File: config.mk
export PLATFORM = asap7
export DESIGN_NAME = mem_port_arbiter
export DESIGN_NICKNAME = d
export VERILOG_FILES = /design/src/rtl/mem_port_arbiter.sv
export SDC_FILE = /design/constraint.sdc
export NUM_CORES = 1
export LEC_CHECK = 0
export BUFFER_PORTS_ARGS = -buffer_cell BUFx2_ASAP7_75t_R
export CAP_MARGIN = 0
export CELL_PAD_IN_SITES_DETAIL_PLACEMENT = 1
export CELL_PAD_IN_SITES_GLOBAL_PLACEMENT = 2
export CORE_ASPECT_RATIO = 1.1
export CORE_UTILIZATION = 33
export CORNER = BC
export DETAILED_ROUTE_END_ITERATION = 16
export PLACE_DENSITY_LB_ADDON = 0.1
export SETUP_SLACK_MARGIN = 30.0
export SYNTH_ARGS = -nofsm -noshare
export SYNTH_HDL_FRONTEND = slang
export SYNTH_SLANG_ARGS = --single-unit
export TNS_END_PERCENT = 30
File: constraint.sdc
# times in ps, capacitances in fF
create_clock -name clk -period 443 [get_ports clk]
set_input_delay 22.15 -clock clk [delete_from_list [all_inputs] [get_ports clk]]
set_output_delay 22.15 -clock clk [all_outputs]
set_load 0.5 [all_outputs]
File: src/rtl/mem_port_arbiter.sv
// ---------------------------------------------------------------------------
// mem_port_arbiter
//
// Shares one single-port unified memory between the instruction-fetch port
// (if_*) and the data-memory port (dm_*). Each access runs IDLE -> ISSUE ->
// WAIT (MEM_LATENCY cycles) -> DONE. The owner's ack pulses in DONE. DM wins
// ties unless IF has already lost MAX_IF_WAIT times in a row.
//
// Ports:
//   clk, rst          clock (rising edge), synchronous active-high reset
//   if_req/if_addr    fetch request and address, held until if_ack
//   if_rdata/if_ack   fetched word (valid with ack), one-cycle completion
//   if_stall          if_req & ~if_ack
//   dm_req/dm_wr/dm_addr/dm_wdata
//                     data request (wr=1 store), held until dm_ack
//   dm_rdata/dm_ack   load data (valid with ack), one-cycle completion
//   dm_stall          dm_req & ~dm_ack
//   mem_en/mem_wr/mem_addr/mem_wdata
//                     memory strobe (ISSUE only) and latched command
//   mem_rdata         memory read data, valid MEM_LATENCY cycles after mem_en
//   busy              arbiter is not idle
// ---------------------------------------------------------------------------
module mem_port_arbiter #(
   parameter int MEM_LATENCY = 2,
   parameter int MAX_IF_WAIT = 3
) (
   input  logic        clk,
   input  logic        rst,
   input  logic        if_req,
   input  logic [31:0] if_addr,
   output logic [31:0] if_rdata,
   output logic        if_ack,
   output logic        if_stall,
   input  logic        dm_req,
   input  logic        dm_wr,
   input  logic [31:0] dm_addr,
   input  logic [31:0] dm_wdata,
   output logic [31:0] dm_rdata,
   output logic        dm_ack,
   output logic        dm_stall,
   output logic        mem_en,
   output logic        mem_wr,
   output logic [31:0] mem_addr,
   output logic [31:0] mem_wdata,
   input  logic [31:0] mem_rdata,
   output logic        busy
);

   localparam int CNT_W = $clog2(MEM_LATENCY + 1);
   localparam int SW    = $clog2(MAX_IF_WAIT + 1);
   localparam logic [CNT_W-1:0] WAIT_LOAD  = CNT_W'(MEM_LATENCY - 1);
   localparam logic [SW-1:0]    STARVE_MAX = SW'(MAX_IF_WAIT);

   typedef enum logic [1:0] {S_IDLE, S_ISSUE, S_WAIT, S_DONE} state_t;

   state_t           state;
   state_t           state_nxt;
   logic             own_dm;
   logic [CNT_W-1:0] wait_cnt;
   logic [SW-1:0]    starve_cnt;
   logic             grant_dm;
   logic             grant_if;

   // Grant decision, only meaningful in IDLE. IF is forced through once it
   // has lost MAX_IF_WAIT consecutive ties.
   // NOTE: every combinational output gets a default first so no path
   // leaves it unassigned, which would otherwise infer a latch.
   always_comb begin
      grant_dm = 1'b0;
      grant_if = 1'b0;
      if (state == S_IDLE) begin
         if (dm_req && !(if_req && starve_cnt == STARVE_MAX))
            grant_dm = 1'b1;
         else if (if_req)
            grant_if = 1'b1;
      end
   end

   // State register.
   // NOTE: sequential state uses non-blocking assignments so every flop
   // samples pre-edge values regardless of process ordering.
   always_ff @(posedge clk) begin
      if (rst)
         state <= S_IDLE;
      else
         state <= state_nxt;
   end

   // Next-state logic.
   always_comb begin
      state_nxt = state;
      case (state)
         S_IDLE:  if (grant_dm || grant_if) state_nxt = S_ISSUE;
         S_ISSUE: state_nxt = S_WAIT;
         S_WAIT:  if (wait_cnt == '0) state_nxt = S_DONE;
         S_DONE:  state_nxt = S_IDLE;
         default: state_nxt = S_IDLE;
      endcase
   end

   // State-decoded outputs.
   always_comb begin
      mem_en = (state == S_ISSUE);
      if_ack = (state == S_DONE) && !own_dm;
      dm_ack = (state == S_DONE) &&  own_dm;
      busy   = (state != S_IDLE);
   end

   assign if_stall = if_req & ~if_ack;
   assign dm_stall = dm_req & ~dm_ack;

   // Owner, command latch, wait counter, starvation counter, read capture.
   // NOTE: the read-data registers are ordinary flops and are cleared on
   // reset so a port never sees stale data from an aborted access.
   always_ff @(posedge clk) begin
      if (rst) begin
         own_dm     <= 1'b0;
         starve_cnt <= '0;
         wait_cnt   <= '0;
         mem_wr     <= 1'b0;
         mem_addr   <= '0;
         mem_wdata  <= '0;
         if_rdata   <= '0;
         dm_rdata   <= '0;
      end else begin
         if (grant_dm) begin
            own_dm    <= 1'b1;
            mem_wr    <= dm_wr;
            mem_addr  <= dm_addr;
            mem_wdata <= dm_wdata;
            // Only a DM win over a waiting IF counts as starvation.
            if (if_req && starve_cnt != STARVE_MAX)
               starve_cnt <= starve_cnt + SW'(1);
         end else if (grant_if) begin
            own_dm     <= 1'b0;
            mem_wr     <= 1'b0;
            mem_addr   <= if_addr;
            mem_wdata  <= '0;
            starve_cnt <= '0;
         end

         if (state == S_ISSUE)
            wait_cnt <= WAIT_LOAD;
         else if (state == S_WAIT && wait_cnt != '0)
            wait_cnt <= wait_cnt - CNT_W'(1);

         // Last WAIT cycle: memory data is valid now. Stores leave dm_rdata.
         if (state == S_WAIT && wait_cnt == '0) begin
            if (!own_dm)
               if_rdata <= mem_rdata;
            else if (!mem_wr)
               dm_rdata <= mem_rdata;
         end
      end
   end

endmodule

==> results of run 1 <==
## worst min-delay path by stage
stage,cells past startpoint,startpoint,to
2_1_floorplan,1,rst,wait_cnt[0]$_SDFFE_PP0P_
3_3_place_gp,2,rst,wait_cnt[0]$_SDFFE_PP0P_
3_5_place_dp,2,rst,wait_cnt[0]$_SDFFE_PP0P_
4_1_cts,3,if_addr[27],mem_addr[27]$_SDFFE_PP0P_
5_1_grt,4,dm_addr[19],mem_addr[19]$_SDFFE_PP0P_
6_report,4,dm_addr[4],mem_addr[4]$_SDFFE_PP0P_
## cell usage after synthesis
cell type | instances | area share, %
INVx1_ASAP7_75t_R | 138 | 6.9
DFFHQNx1_ASAP7_75t_R | 136 | 46
NAND2x1_ASAP7_75t_R | 67 | 6.7
OR3x1_ASAP7_75t_R | 65 | 6.5
OA211x2_ASAP7_75t_R | 64 | 8.6
OA21x2_ASAP7_75t_R | 39 | 4.6
AND2x2_ASAP7_75t_R | 37 | 3.7
AO22x1_ASAP7_75t_R | 33 | 5.0
AND3x1_ASAP7_75t_R | 32 | 3.2
BUFx2_ASAP7_75t_R | 32 | 2.7
BUFx3_ASAP7_75t_R | 9 | 0.90
BUFx6f_ASAP7_75t_R | 9 | 1.5
AND3x4_ASAP7_75t_R | 6 | 1.4
BUFx12f_ASAP7_75t_R | 3 | 0.90
AOI21x1_ASAP7_75t_R | 2 | 0.27
NOR2x1_ASAP7_75t_R | 2 | 0.20
OAI21x1_ASAP7_75t_R | 2 | 0.27
OR4x1_ASAP7_75t_R | 2 | 0.23
AND2x4_ASAP7_75t_R | 1 | 0.17
AND4x1_ASAP7_75t_R | 1 | 0.12
BUFx4f_ASAP7_75t_R | 1 | 0.13
INVx3_ASAP7_75t_R | 1 | 0.084
MAJx2_ASAP7_75t_R | 1 | 0.15
OR2x2_ASAP7_75t_R | 1 | 0.10
OR5x1_ASAP7_75t_R | 1 | 0.13
## cell type report
type	instances	area, um^2	share of cell area (%)
clock buffers	23	5.307	4.074
well taps	124	3.616	2.776
repair buffers	516	37.72	28.96
clock inverters	9	1.793	1.377
multi-input cells	356	36.04	27.67
inverters	139	6.124	4.701
flip-flops and latches	136	39.66	30.45
## worst max-delay path, stage by stage (launching register included)
cell                  delay, ps
DFFHQNx1_ASAP7_75t_R         59
AND2x4_ASAP7_75t_R           23
OAI21x1_ASAP7_75t_R          64
BUFx6f_ASAP7_75t_R           40
OR3x1_ASAP7_75t_R            39
AND3x4_ASAP7_75t_R           20
BUFx2_ASAP7_75t_R            13
## where the power goes
group | internal (mW) | switching (mW)
sequential | 0.538 | 0.0233
combinational | 0.218 | 0.156
clock | 0.358 | 0.223
total | 1.11 | 0.402
## layer usage
metal / routed length, um / up-vias
M7: 0 / -
M2: 937 / 4035
M3: 1205 / 428
M4: 237 / 151
M5: 158 / 0
M6: 0 / 0
M1: - / 3185
## logic make-up after synthesis
family / after synthesis
AND/OR/NAND/NOR: 215
buffers and inverters: 193
AO/OA/AOI/OAI: 140
flip-flops: 136
adder cells (fa/ha/maj): 1
## registers in the layout (all words and copies together) (netlist names)
register,cells
mem_wr,1
wait_cnt,2
dm_rdata,32
if_rdata,32
own_dm,1
mem_wdata,32
mem_addr,32
starve_cnt,2
state,2
## stage by stage
step / hold slack, ps / setup WS, ps / total power, mW
after floorplan: 16.88 / 271.1 / 0.7983
after global placement: 32.76 / 181.5 / 0.8828
after detailed placement: 33.64 / 176.8 / 0.8868
after CTS: -8.786 / 165.0 / 1.515
after global routing: 0.1586 / 134.6 / 1.560
final: 0.3586 / 136.3 / 1.516
==> load_flow_metrics.sql, run 1 <==
INSERT INTO impl_metrics (metric_group, metric, value, unit) VALUES
('worst_setup_path', 'crit_fanout', '58', ''),
('power', 'cellPowerDensity', '11640', 'nW/um^2'),
('power', 'power_leakage', '80.89', 'nW'),
('floorplanning', 'floorplan.rows', '62', ''),
('floorplanning', 'die_boundary_height', '19.04', 'um'),
('place', 'numPortBuffers', '267', ''),
('grt', 'grtUsagem4', '4.142', '%'),
('synthesis', 'synth_comb_area_leader', 'simple AND/OR/NAND/NOR gates', ''),
('min_path', 'worstHoldPathType', 'in -> reg', ''),
('detailed_routing', 'route.detailed.vias_per_inst', '5.985', ''),
('worst_setup_path', 'worst_ep_required_time', '500', 'ps'),
('timing', 'grt_setup_unrepaired', 'no', ''),
('synthesis', 'netlist_area', '87.12', 'um^2'),
('worst_setup_path', 'crit_path_capture_type', 'register', ''),
('finish', 'final_cell_mix', 'BUFx2_ASAP7_75t_R (514), INVx1_ASAP7_75t_R (137), DFFHQNx1_ASAP7_75t_R (136), NAND2x1_ASAP7_75t_R (67), OR3x1_ASAP7_75t_R (65)', ''),
('finish', 'post_route_cells_drive_above_1_share', '59.46', '%'),
('place', 'post_dp_cell_area', '105.2', 'um^2'),
('finish', 'antenna_cells_inserted', '0', ''),
('floorplanning', 'design.core.area', '258.5', 'um^2'),
('run', 'maxCapViolations', '0', ''),
('timing', 'post_route_minimum_period', '306.7', 'ps'),
('detailed_routing', 'detailedRoute.firstPassIterationCount', '3', ''),
('detailed_routing', 'route.vias.total', '7799', ''),
('timing', 'post_route_setup_tns', '0', 'ps'),
('finish', 'final_common_cell', 'BUFx2_ASAP7_75t_R', ''),
('worst_setup_path', 'r2r-start', 'state[0]$_SDFFE_PP0P_', ''),
('synthesis', 'ys.warnings.count', '1', ''),
('place', 'placed_cells', '1025', ''),
('finish', 'post_layout_nonfiller_instances', '1303', ''),
('grt', 'globalRoutem2Util', '17.84', '%'),
('place', 'place.detailed.hpwl', '1660', 'um'),
('timing', 'min_period_over_period', '69.23', '%'),
('grt', 'grt_pass1_wl', '3918', 'um'),
('synthesis', 'synth_simple_gate_area_share', '22.54', '%'),
('detailed_routing', 'wirelength', '2539', 'um'),
('synthesis', 'synth.net_count', '818', ''),
('clock_tree', 'clk_sink_count', '136', ''),
('worst_setup_path', 'crit_start', 'state[0]$_SDFFE_PP0P_', ''),
('finish', 'fillers', '1892', ''),
('worst_setup_path', 'timing.critical_path.to', 'mem_addr[30]$_SDFFE_PP0P_', ''),
('clock_tree', 'clk_transition_reported_paths', '13', 'ps'),
('worst_setup_path', 'worst_ep_arrival_time', '363', 'ps'),
('finish', 'share_of_the_core_filled_with_cells_in_the_final_layout', '50.38', '%'),
('clock_tree', 'clock_tree.htree_level_count', '4', ''),
('worst_setup_path', 'criticalPathCategory', 'reg -> reg', ''),
('timing', 'slew_viol_final', '0', ''),
('timing', 'setup_viol', '0', ''),
('floorplanning', 'effective_utilization_at_floorplan', '33.70', '%'),
('synthesis', 'synth_fa_ha_area_share', '0.1506', '%'),
('synthesis', 'synth-xor-area-share', '0', '%'),
('power', 'irDropWorstVdd', '0.003102', 'V'),
('clock_tree', 'postCtsSetupRepairBufs', '0', ''),
('finish', 'areaGrowthSynthToFinish', '49.52', '%'),
('status', 'result_of_the_run', 'complete, no violations', ''),
('worst_setup_path', 'start_kind', 'register', ''),
('floorplanning', 'fp.dieW', '17.49', 'um'),
('synthesis', 'ys_ff_latch', '136', ''),
('clock_tree', 'cts_max_path_buffers', '2', ''),
('floorplanning', 'floorplan.io_pins', '268', ''),
('synthesis', 'synth_compound_area_share', '18.64', '%'),
('worst_setup_path', 'reg2reg_slack', '136', 'ps'),
('finish', 'num-nets-final', '1299', ''),
('clock_tree', 'clock_latency', '61', 'ps'),
('detailed_routing', 'post-route-drc-count', '0', ''),
('grt', 'grt_start_max_net_pins', '67', ''),
('clock_tree', 'tritoncts', 'built', ''),
('synthesis', 'synth.yosys.seq_area_share', '45.52', '%'),
('place', 'gp_congestion', '0.5480', ''),
('clock_tree', 'cts_resized', '0', ''),
('detailed_routing', 'final_antenna_net_count', '0', ''),
('clock_tree', 'cts_buffers', '17', '');
(Power assumes the default switching activity.)
==> inputs of run 2 (changes only) <==
--- a/config.mk
+++ b/config.mk
@@ -5,12 +5,13 @@
 export SDC_FILE = /design/constraint.sdc
 export NUM_CORES = 1
 export LEC_CHECK = 0
+export ABC_AREA = 1
 export BUFFER_PORTS_ARGS = -buffer_cell BUFx2_ASAP7_75t_R
 export CAP_MARGIN = 0
 export CELL_PAD_IN_SITES_DETAIL_PLACEMENT = 1
 export CELL_PAD_IN_SITES_GLOBAL_PLACEMENT = 2
 export CORE_ASPECT_RATIO = 1.1
-export CORE_UTILIZATION = 33
+export CORE_UTILIZATION = 31
 export CORNER = BC
 export DETAILED_ROUTE_END_ITERATION = 16
 export PLACE_DENSITY_LB_ADDON = 0.1
==> constraint.sdc (replaced) <==
# times in ps, capacitances in fF
create_clock -name clk -period 290 [get_ports clk]
set_input_delay 14.5 -clock clk [delete_from_list [all_inputs] [get_ports clk]]
set_output_delay 14.5 -clock clk [all_outputs]
set_load 0.5 [all_outputs]
==> load_flow_metrics.sql, run 2 <==
INSERT INTO impl_metrics (metric_group, metric, value, unit) VALUES
('synthesis', 'synth.net_count', '907', ''),
('grt', 'grt_pass1_wl', '4007', 'um'),
('clock_tree', 'clk_transition_reported_paths', '14', 'ps'),
('timing', 'finalHoldViolCount', '0', ''),
('clock_tree', 'cts_buffers', '17', ''),
('power', 'irDropWorstVdd', '0.006325', 'V'),
('synthesis', 'synth_area_leaders', 'DFFHQNx1_ASAP7_75t_R (41%), AOI21x1_ASAP7_75t_R (12%), OAI21x1_ASAP7_75t_R (12%)', ''),
('finish', 'share_of_the_core_filled_with_cells_in_the_final_layout', '51.76', '%'),
('synthesis', 'synth.yosys.seq_area_share', '41.48', '%'),
('clock_tree', 'postCtsSetupRepairBufs', '0', ''),
('grt', 'grt_start_max_net_pins', '38', ''),
('timing', 'grt_setup_unrepaired', 'no', ''),
('synthesis', 'async_flop_share', '0', '%'),
('floorplanning', 'die_area', '382.8', 'um^2'),
('synthesis', 'syn_area_per_cell', '0.1235', 'um^2'),
('synthesis', 'netlist_area', '95.62', 'um^2'),
('finish', 'areaGrowthSynthToFinish', '63.40', '%'),
('grt', 'grt.busiest_layer', 'M3', ''),
('worst_setup_path', 'crit_path_capture_type', 'register', ''),
('worst_setup_path', 'crit_fanout', '22', ''),
('power', 'cellPowerDensity', '15600', 'nW/um^2'),
('floorplanning', 'fp.dieW', '18.75', 'um'),
('synthesis', 'ys_ff_latch', '136', ''),
('detailed_routing', 'route.vias.total', '8960', ''),
('clock_tree', 'clock_tree.htree_level_count', '4', ''),
('clock_tree', 'cts_max_path_buffers', '2', ''),
('clock_tree', 'clk_sink_count', '136', ''),
('timing', 'worst-slew-pin-transition', '132.8', 'ps'),
('synthesis', 'synth_cells', '774', ''),
('detailed_routing', 'route.detailed.vias_per_inst', '5.483', ''),
('finish', 'antenna_cells_inserted', '0', ''),
('grt', 'globalRoutem2Util', '16.38', '%'),
('clock_tree', 'cts_resized', '0', ''),
('timing', 'final_worst_clock_skew', '3.441', 'ps'),
('run', 'maxCapViolations', '0', ''),
('timing', 'timing.hold.ws', '1.438', 'ps'),
('detailed_routing', 'wirelength', '2875', 'um'),
('grt', 'grt.m3_usage', '16.63', '%'),
('place', 'gp_congestion', '0.5376', ''),
('synthesis', 'post-synth-top-area-fraction', '41.48', '%'),
('place', 'place.detailed.hpwl', '1818', 'um'),
('timing', 'setup_viol', '0', ''),
('worst_setup_path', 'r2r-start', 'state[1]$_SDFFE_PP0P_', ''),
('min_path', 'worstHoldPathType', 'in -> reg', ''),
('finish', 'final_common_cell', 'BUFx2_ASAP7_75t_R', ''),
('power', 'power_leakage', '94.57', 'nW'),
('place', 'numPortBuffers', '267', ''),
('timing', 'setup_ws', '45.68', 'ps'),
('worst_setup_path', 'crit_start', 'state[1]$_SDFFE_PP0P_', ''),
('place', 'worst_slack_placed', '64.06', 'ps'),
('detailed_routing', 'drt_iter0_markers', '120', ''),
('synthesis', 'synth.most_common_cell', 'INVx1_ASAP7_75t_R', ''),
('clock_tree', 'cts.root.buffer_cell', 'BUFx4_ASAP7_75t_R', ''),
('grt', 'first_global_vias', '8429', ''),
('timing', 'post_route_minimum_period', '244.3', 'ps'),
('grt', 'grt-ovfl-total', '0', ''),
('synthesis', 'yosys_most_used_dff', 'DFFHQNx1_ASAP7_75t_R', ''),
('timing', 'timing.max_slew.rel_slack', '58.51', '%'),
('floorplanning', 'die_boundary_height', '20.42', 'um'),
('detailed_routing', 'final_antenna_net_count', '0', ''),
('worst_setup_path', 'start_kind', 'register', ''),
('timing', 'slew_viol_final', '0', ''),
('worst_setup_path', 'worst_ep_arrival_time', '302', 'ps'),
('finish', 'final_cell_mix', 'BUFx2_ASAP7_75t_R (721), INVx1_ASAP7_75t_R (136), DFFHQNx1_ASAP7_75t_R (136), NAND2x1_ASAP7_75t_R (103), AOI21x1_ASAP7_75t_R (101)', ''),
('synthesis', 'synth.largest_area_cell', 'DFFHQNx1_ASAP7_75t_R', ''),
('timing', 'max_freq', '4.093', 'GHz'),
('finish', 'num-nets-final', '1620', ''),
('grt', 'grtUsagem4', '3.958', '%'),
('status', 'result_of_the_run', 'complete, no violations', ''),
('detailed_routing', 'avgRoutedWirePerCell', '1.759', 'um'),
('synthesis', 'ys.warnings.count', '1', ''),
('grt', 'grt_util_all_layers', '8.282', '%'),
('min_path', 'holdCritStartpoint', 'dm_addr[16]', ''),
('synthesis', 'synth.distinct_cells', '22', ''),
('worst_setup_path', 'worst_ep_required_time', '348', 'ps'),
('floorplanning', 'effective_utilization_at_floorplan', '31.68', '%'),
('clock_tree', 'clock_latency', '63', 'ps'),
('worst_setup_path', 'criticalPathCategory', 'reg -> reg', ''),
('clock_tree', 'tritoncts', 'built', ''),
('timing', 'post_route_setup_tns', '0', 'ps'),
('detailed_routing', 'post-route-drc-count', '0', ''),
('finish', 'post_route_cells_drive_above_1_share', '56.53', '%'),
('floorplanning', 'floorplan.io_pins', '268', ''),
('timing', 'min_period_over_period', '84.25', '%'),
('detailed_routing', 'detailedRoute.firstPassIterationCount', '3', ''),
('floorplanning', 'floorplan.rows', '67', ''),
('floorplanning', 'design.core.area', '301.9', 'um^2'),
('synthesis', 'yosys-top-cells-count', 'INVx1_ASAP7_75t_R (137), DFFHQNx1_ASAP7_75t_R (136), NAND2x1_ASAP7_75t_R (103)', '');
[run 2: worst paths after layout]
check             cells past startpoint  slack (ps)                   endpoint
hold / removal                        6           1  mem_addr[16]$_SDFFE_PP0P_
setup / recovery                      9          46  mem_wdata[6]$_SDFFE_PP0P_
setup reg to reg                      9          46  mem_wdata[6]$_SDFFE_PP0P_
hold reg to reg                       2          48  dm_rdata[20]$_SDFFE_PP0P_
[run 2: layout make-up]
class / instances / area (um^2)
clock buffers: 22 / 4.666
multi-input cells: 453 / 45.96
well taps: 134 / 3.907
repair buffers: 740 / 54.76
fillers: 2357 / 145.6
flip-flops and latches: 136 / 39.66
clock inverters: 10 / 1.152
inverters: 139 / 6.138
[run 2: power by group]
group | switching [mW] | total [mW] | internal [mW]
logic | 0.381 | 0.775 | 0.394
clock network | 0.327 | 0.804 | 0.477
registers | 0.0316 | 0.859 | 0.827
total | 0.740 | 2.44 | 1.70
[run 2: worst max-delay path: stages (launching register included)]
cell and delay [ps]:
DFFHQNx1_ASAP7_75t_R 51, NAND2x2_ASAP7_75t_R 26, NOR2x2_ASAP7_75t_R 14, NAND2x2_ASAP7_75t_R 12, INVx2_ASAP7_75t_R 35, BUFx6f_ASAP7_75t_R 36
NAND2x1_ASAP7_75t_R 14, BUFx2_ASAP7_75t_R 16, AOI21x1_ASAP7_75t_R 7, BUFx2_ASAP7_75t_R 18
[run 2: kinds of logic after synthesis]
family                 synth area share, %
AOI/OAI and AO/OA                    25.04
and+or+nand+nor                      23.01
buffers and inverters                10.48
DFF                                  41.48
[run 2: stage by stage]
step,power (mW),cell area [um^2],cells
after global placement,1.466,117.4,1149
after detailed placement,1.466,117.4,1149
after CTS,2.377,140.5,1418
final,2.438,156.2,1634
after global routing,2.514,156.2,1634
after floorplan,1.286,95.62,774
[run 2: metal layers]
layer / vias up / wire, um / part of all wire, %
M2: 4614 / 1059 / 37
M6: 0 / 0 / 0
M3: 403 / 1419 / 49
M5: 0 / 156 / 5.4
M1: 3786 / - / -
M4: 157 / 239 / 8.3
M7: - / 0 / 0
[run 2: timing repair]
item | 4_1_cts | 5_1_grt
hold buffers | 237 | 216
hold endpoints to repair | 131 | 98
endpoints found under the setup margin | 0 | 0
